[src/rtl/hash_host_ctrl_pkg.sv]
// Shared definitions for the hash host controller: FSM encoding,
// result status codes and job framing.
package hash_host_ctrl_pkg;

  typedef enum logic [1:0] {
    CARGA    = 2'd0,
    ARRANQUE = 2'd1,
    ESPERA   = 2'd2,
    ENVIO    = 2'd3
  } estado_t;

  localparam logic [7:0] STATUS_ENCONTRADO = 8'h01;
  localparam logic [7:0] STATUS_TIMEOUT    = 8'h00;

  // A job is 12 block bytes followed by one target byte.
  localparam int JOB_LEN      = 13;
  localparam int BLOQUE_BYTES = 12;

endpackage

[src/rtl/hash_host_serializador.sv]
// Result serializer: latches status + 24-bit bounty and emits them as
// four bytes (status first, bounty MSB first) over a valid/ready handshake.
module hash_host_serializador (
  input  logic        clk,
  input  logic        reset,
  input  logic        load,
  input  logic [7:0]  status_in,
  input  logic [23:0] bounty_in,
  input  logic        out_ready,
  output logic [7:0]  byte_out,
  output logic        out_valid,
  output logic        done
);

  logic        activo;
  logic [1:0]  idx;
  logic [7:0]  status_q;
  logic [23:0] bounty_q;

  // Capture the result on load, then step through the bytes on each accept.
  // NOTE: sequential state uses non-blocking assignments so every register
  // samples pre-edge values regardless of statement order.
  always_ff @(posedge clk or posedge reset) begin
    if (reset) begin
      activo   <= 1'b0;
      idx      <= 2'd0;
      status_q <= 8'h00;
      bounty_q <= 24'h0;
    end else if (load) begin
      activo   <= 1'b1;
      idx      <= 2'd0;
      status_q <= status_in;
      bounty_q <= bounty_in;
    end else if (activo && out_ready) begin
      idx <= idx + 2'd1;
      if (idx == 2'd3) activo <= 1'b0;
    end
  end

  // Select the current byte; zero whenever nothing is being sent.
  // NOTE: the default assignment first keeps this block from inferring a latch.
  always_comb begin
    byte_out = 8'h00;
    if (activo) begin
      case (idx)
        2'd0:    byte_out = status_q;
        2'd1:    byte_out = bounty_q[23:16];
        2'd2:    byte_out = bounty_q[15:8];
        default: byte_out = bounty_q[7:0];
      endcase
    end
  end

  assign out_valid = activo;
  assign done      = activo && out_ready && (idx == 2'd3);

endmodule

[src/rtl/hash_host_ctrl.sv]
// Host-side controller for a hash core: collects a 13-byte job, pulses the
// core start, waits for the found flag (with timeout) and streams the result.
module hash_host_ctrl
  import hash_host_ctrl_pkg::*;
#(
  parameter int TIMEOUT_CICLOS = 4096,
  parameter int INICIO_CICLOS  = 2
) (
  input  logic        clk,
  input  logic        reset,
  input  logic [7:0]  byte_in,
  input  logic        byte_valid,
  output logic        byte_ready,
  output logic [95:0] bloque_datos,
  output logic [7:0]  target,
  output logic        inicio,
  input  logic [23:0] bounty,
  input  logic        terminado,
  output logic [7:0]  byte_out,
  output logic        out_valid,
  input  logic        out_ready,
  output logic        ocupado
);

  estado_t estado, estado_sig;

  logic [3:0]  cnt_byte;
  logic [3:0]  cnt_inicio;
  logic [15:0] cnt_espera;

  logic        xfer;
  logic        fin_carga;
  logic        fin_arranque;
  logic        fin_espera;
  logic        ser_load;
  logic        ser_done;
  logic [7:0]  ser_status;
  logic [23:0] ser_bounty;

  assign xfer         = byte_valid && byte_ready;
  assign fin_carga    = xfer && (cnt_byte == 4'(JOB_LEN - 1));
  assign fin_arranque = (estado == ARRANQUE) && (cnt_inicio == 4'(INICIO_CICLOS - 1));
  assign fin_espera   = (estado == ESPERA) &&
                        (terminado || (cnt_espera == 16'(TIMEOUT_CICLOS - 1)));

  // State register.
  always_ff @(posedge clk or posedge reset) begin
    if (reset) estado <= CARGA;
    else       estado <= estado_sig;
  end

  // Next-state logic.
  always_comb begin
    estado_sig = estado;
    case (estado)
      CARGA:    if (fin_carga)    estado_sig = ARRANQUE;
      ARRANQUE: if (fin_arranque) estado_sig = ESPERA;
      ESPERA:   if (fin_espera)   estado_sig = ENVIO;
      ENVIO:    if (ser_done)     estado_sig = CARGA;
      default:                    estado_sig = CARGA;
    endcase
  end

  // Moore outputs plus the serializer load decoded on the ESPERA exit cycle;
  // terminado wins over the timeout when both happen together.
  always_comb begin
    byte_ready = (estado == CARGA);
    inicio     = (estado == ARRANQUE);
    ocupado    = !((estado == CARGA) && (cnt_byte == 4'd0));
    ser_load   = fin_espera;
    ser_status = terminado ? STATUS_ENCONTRADO : STATUS_TIMEOUT;
    ser_bounty = terminado ? bounty : 24'h0;
  end

  // Job capture and phase counters; block/target only change on CARGA transfers.
  // NOTE: the job registers are reset (not left uninitialised) because they
  // drive the core directly and must read zero out of reset.
  always_ff @(posedge clk or posedge reset) begin
    if (reset) begin
      cnt_byte     <= 4'd0;
      cnt_inicio   <= 4'd0;
      cnt_espera   <= 16'd0;
      bloque_datos <= 96'h0;
      target       <= 8'h00;
    end else begin
      if (xfer) begin
        if (fin_carga) begin
          target   <= byte_in;
          cnt_byte <= 4'd0;
        end else begin
          for (int i = 0; i < BLOQUE_BYTES; i++) begin
            if (cnt_byte == 4'(i)) bloque_datos[95 - 8*i -: 8] <= byte_in;
          end
          cnt_byte <= cnt_byte + 4'd1;
        end
      end
      if (estado == ARRANQUE) cnt_inicio <= fin_arranque ? 4'd0 : cnt_inicio + 4'd1;
      if (estado == ESPERA)   cnt_espera <= fin_espera ? 16'd0 : cnt_espera + 16'd1;
    end
  end

  hash_host_serializador u_serializador (
    .clk       (clk),
    .reset     (reset),
    .load      (ser_load),
    .status_in (ser_status),
    .bounty_in (ser_bounty),
    .out_ready (out_ready),
    .byte_out  (byte_out),
    .out_valid (out_valid),
    .done      (ser_done)
  );

endmodule

[config.mk]
export PLATFORM = ihp-sg13g2
export DESIGN_NAME = hash_host_ctrl
export DESIGN_NICKNAME = d
export VERILOG_FILES = /design/src/rtl/hash_host_ctrl_pkg.sv /design/src/rtl/hash_host_serializador.sv /design/src/rtl/hash_host_ctrl.sv
export SDC_FILE = /design/constraint.sdc
export NUM_CORES = 1
export LEC_CHECK = 0
export CORE_MARGIN = 18
export CORE_UTILIZATION = 55
export DETAILED_ROUTE_END_ITERATION = 10
export DONT_BUFFER_PORTS = 1
export GPL_TIMING_DRIVEN = 0
export MAX_ROUTING_LAYER = Metal4
export PLACE_DENSITY = 0.86
export SETUP_SLACK_MARGIN = 0.4
export SYNTH_ARGS = -nofsm -noshare
export SYNTH_HDL_FRONTEND = slang
export SYNTH_SLANG_ARGS = --single-unit
[constraint.sdc]
create_clock -name clk -period 4.5 [get_ports clk]
set_clock_uncertainty 0.05 [all_clocks]
set_input_delay 1.35 -clock clk [delete_from_list [all_inputs] [get_ports clk]]
set_output_delay 1.35 -clock clk [all_outputs]
set_load 0.005 [all_outputs]
# Word level (Yosys, flattened, before mapping)
# Index checks and enable logic that the tools add are counted.
word_totals:
  ff_bits: 165
  in_bits: 37
  word_cells: 96
classes:
  addsub: 4
  eq_ne: 24
  n_mux: 17
  n_bitwise: 1
  reduce_logical: 29
ops:
  columns: ["operator", "n"]
  rows:
  - ["$reduce_and A3 Y1", 12]
  - ["$mux W24", 1]
  - ["$pmux W8 S3", 1]
  - ["$eq A4 B4 Y1 const B", 5]
  - ["$add A16 B1 Y16 const B", 1]
  - ["$eq A16 B12 Y1 const B", 1]
  - ["$eq A4 B3 Y1 const B", 4]
  - ["$mux W16", 1]
  - ["$mux W2", 6]
  - ["$add A4 B1 Y4 const B", 2]
  - ["$eq A2 B2 Y1 const B", 4]
  - ["$eq A4 B1 Y1 const B", 2]
  - ["$eq A4 B2 Y1 const B", 2]
  - ["$mux W4", 2]
  - ["$mux W8", 1]
  - ["$pmux W2 S4", 1]
  - ["$logic_and A1 B1 Y1", 7]
  - ["$eq A2 B1 Y1 const B", 2]
  - ["$logic_not A2 Y1", 2]
  - ["$logic_not A4 Y1", 1]
  - ["$mux W1", 4]
  - ["$ne A2 B1 Y1 const B", 2]
  - ["$ne A2 B2 Y1 const B", 2]
  - ["$reduce_and A2 Y1", 2]
  - ["6 further kinds", 7]

# Depth between registers and ports, before layout
depth:
  word_depth: 5
  mapped_depth: 8
  mapped_depth_nobuf: 4

# Modules after synthesis
# From an unflattened synthesis, not the netlist that was laid out.
hier_totals:
  cells_unflattened: 525
  area_unflattened_um2: 13159.8
by_module_without_submodules:
  columns: ["module", "instances", "cells_each", "area_each_um2"]
  rows:
  - ["hash_host_ctrl", 1, 425, 10191.5]
  - ["hash_host_serializador", 1, 100, 2968.4]

# Least setup slack after synthesis
# No wires, ideal clock.
synth_timing:
  path_kind: "input to register"
  from: "in byte_valid"
  to: "reg target[0]"
  arrival_time_ps: 2066
  required_time_ps: 4328
  setup_slack_ps: 2261
  cell_stages: 6
  path_buffers: 2
  path_cell_list: "nor2b_1 > buf_2 > and3_1 > and3_1 > buf_8 > mux2_1"
synth_via:
  elab_chain_len: 3
synth_rtl:
  columns: ["item", "line", "rtl"]
  rows:
  - ["from (decl)", "hash_host_ctrl.sv:12", "input logic byte_valid,"]
  - ["$logic_and A1 B1 Y1 *", "hash_host_ctrl.sv:40", "assign xfer = byte_valid && byte_ready;"]
  - ["$logic_and A1 B1 Y1", "hash_host_ctrl.sv:41", "assign fin_carga = xfer && (cnt_byte == 4'(JOB_LEN - 1));"]
  - ["$reduce_and A2 Y1 (no source line) *", null, null]
  - ["to (signal assigned)", "hash_host_ctrl.sv:88", "target <= byte_in;"]
  - ["to (decl)", "hash_host_ctrl.sv:15", "output logic [7:0] target,"]
# Every way passes the cells marked *; elsewhere a longest branch is shown, timed or not.
# A chain may end at the register's enable or synchronous reset.

# Worst setup path after layout
layout_timing:
  from: "reg u_serializador.idx[1]"
  to: "out byte_out[1]"
layout_via:
  elab_chain_len: 3
layout_rtl:
  columns: ["item", "line", "rtl"]
  rows:
  - ["from (decl)", "hash_host_serializador.sv:16", "logic [1:0] idx;"]
  - ["from (signal assigned)", "hash_host_serializador.sv:35", "idx <= idx + 2'd1;"]
  - ["$eq A2 B2 Y1, or another cell as far along", "hash_host_serializador.sv:45", "case (idx)"]
  - ["$pmux W8 S3 *", "hash_host_serializador.sv:45", null]
  - ["$mux W8 *", "hash_host_serializador.sv:44", "if (activo) begin"]
  - ["to (decl)", "hash_host_ctrl.sv:19", "output logic [7:0] byte_out,"]
# Marked as above.

==> results.cfg <==
[drt]
drt-metal2-wl_um = 12900
via_per_inst = 6.77
postRouteAntennaNets = 0
wl_metal3_um = 10900
metal4WireLength_um = 501
drt_wl_total_um = 24300
first_pass_iters = 4
num_vias = 4517
drcViolationCount = 0
wl_per_cell_um = 36.4
drt-initial-drc-count = 217

[clocking]
numCtsBuffers = 49
cts_tree = done
postCtsHoldBufs = 0
clockBufferDepth = 3
cts.clk_slew.worst_paths_ps = 30
htree_num_levels = 5
cts.repair_timing.setup_buffer_count = 0
cts.sinks = 158
cts-root-buf = buf_8
clock_latency_ps = 370
ctsResizeCount = 0

[global_routing]
grt_antenna_before_repair = 0
grt_pass1_wl_um = 36800
grt_pass1_vias = 4758
grt_usage_pct = 12.9
grt_max_degree = 17
grt_overflow = 0

[synth]
yosysTopAreaCellShare_pct = 61.5
yosys_warnings = 1
yosysUniqueCellTypes = 34
ys_top_cells_by_count = 158 x dfrbpq_1, 106 x mux2_1, 46 x nand2_1
ys_ff_latch = 158
yosys_most_used_dff = dfrbpq_1
syn_nets = 602
synth.most_common_cell = dfrbpq_1
syn_avg_cell_area_sq_um = 22.3
syn_inst = 565
syn-cell-area_sq_mm = 0.0126
synth_top_cells_by_area = dfrbpq_1 61%, mux2_1 15%, o21ai_1 3.1%
synth_seq_area_share_pct = 61.5
synth_largest_area_cell = dfrbpq_1

[worst_setup_path]
ff2ff_path_depth = 10
path_class = register to primary output
cp-startpoint = u_serializador.idx[1]
r2r-end = u_serializador.bounty_q[11]
worstSetupStartpointType = register
worstPathRequired_ps = 3100
endpoint_kind = primary output
path_max_fanout = 8
reg2reg_from = cnt_espera[0]
crit_arrival_ps = 1370
reg2reg_setup_slack_ps = 2840

[hold_path]
hold_path.class = register to register
hp-start = cnt_inicio[3]
hold_end = cnt_inicio[3]
holdPathStages = 1

[power_and_ir_drop]
p_switching_uw = 937
swShare_pct = 20.1
p_int_mw = 3.72
combPwrFrac_pct = 13.7
finalPower_mw = 4.66
leakagePower_nw = 606
ir_worst_vdd_uv = 3090
p_per_area_mw_per_mm2 = 322
power.share.sequential_pct = 53.8
pwr-share-clk_pct = 32.5

[sta]
fmax_mhz = 361
slew_viol_final = 0
setup_viol_count_final = 0
hold_violations = 0
tightest_slew_ps = 325
fin_tns_setup_ps = 0
period_share_pct = 61.6
period_needed_ps = 2770
drv_fanout = 1
slew_headroom_pct = 87.0
finalWorstSetupSlack_ps = 1730
rsz0062_at_grt = no

[run_status]
violations = max-fanout violations
outcome = complete, but fails checks

[placed_design]
post-place-ws_ps = 1870
place_area_sq_mm = 0.0130
dp_hpwl_um = 18600
gp_congestion = 0.692
portBuffers = 0

[layout]
final_nets = 704
area_growth_pct = 15.0
num_antenna_cells = 0
layout-drive-gt1-share_pct = 12.6
fillCellCount = 957
final_cell_area_sq_mm = 0.0145

[floorplanning]
taps = 0
die_h_um = 187
die_w_um = 187
ios = 153
initial_utilization_pct = 56.7
row_count = 39
core-area_sq_mm = 0.0222
dieArea_sq_mm = 0.0351

[flow_run]
cap_violations = 0
power groups by stage:
| stage | Clock [mW] | Sequential (mW) | Combinational (mW) |
|---|---|---|---|
| finish | 1.52 | 2.51 | 0.638 |
| global route | 1.58 | 2.53 | 0.701 |
| CTS | 1.53 | 2.51 | 0.633 |
| detailed placement | 0 | 2.52 | 0.630 |
| global placement | 0 | 2.52 | 0.571 |
| floorplan | 0 | 2.46 | 0.490 |
cell usage in the layout, fill, tap and decap left out, types with 14 or more instances in the layout:
| cell | n |
|---|---|
| buf_1 | 69 |
| buf_16 | 19 |
| buf_2 | 14 |
| buf_8 | 38 |
| dfrbpq_1 | 158 |
| inv_1 | 33 |
| mux2_1 | 106 |
| nand2_1 | 46 |
| nand3_1 | 15 |
| nor2_1 | 24 |
| nor2b_1 | 15 |
| o21ai_1 | 43 |
flip-flops by register name, indices dropped and copies added, names as in the netlist:
signal,cells
u_serializador.status_q,1
cnt_espera,16
cnt_inicio,4
u_serializador.bounty_q,24
bloque_datos,96
target,8
u_serializador.out_valid,1
cnt_byte,4
u_serializador.idx,2
estado,2
layout make-up:
cell class	instances	area, sq um	share of cell area (%)
clock inverter	2	10.9	0.0752
sequential	158	7740	53.5
inverter	32	176	1.22
buffer	46	599	4.14
timing repair buffer	51	370	2.56
clock buffer	49	1500	10.4
multi-input combinational	329	4080	28.2
stage by stage:
stage | std cells | hold WS (ps) | utilization, %
finish | 667 | 231 | 65.1
global route | 667 | 249 | 65.1
CTS | 666 | 234 | 65.1
detailed placement | 615 | 232 | 58.3
global placement | 565 | 220 | 56.7
floorplan | 565 | 210 | -
worst max path at each step:
stage                                       to  cells past startpoint  slack, ps
finish                             byte_out[1]                      5       1730
global route                       byte_out[2]                      5       1670
CTS                                byte_out[1]                      5       1740
detailed placement  u_serializador.bounty_q[1]                      9       1870
global placement               bloque_datos[6]                      1       1120
floorplan                      bloque_datos[0]                      1       1520
routing by layer:
metal   global-route usage [%]  up-vias  share of wire [%]
Metal1                       -     2266                  -
Metal2                    23.6     2162                 53
Metal3                    14.5       89                 45
Metal4                  0.0252        0                2.1
Metal5                       -        -                  0
worst max-delay path, stage by stage (launching register included):
cell and delay (ps):
dfrbpq_1 190, buf_1 130, buf_1 210, nor2b_1 240, a22oi_1 120, nor2b_1 120
cells by family (layout without fill, tap and decap cells):
| group | after synthesis | after routing | synth area share [%] |
|---|---|---|---|
| XOR/XNOR | 12 | 12 | 1.38 |
| multiplexers | 107 | 107 | 15.6 |
| buffers and inverters | 78 | 180 | 6.14 |
| flip-flops | 158 | 158 | 61.5 |
| AO/OA/AOI/OAI | 62 | 62 | 4.78 |
| AND/OR/NAND/NOR | 148 | 148 | 10.6 |
Note: power is estimated with default switching activity, not from simulation.
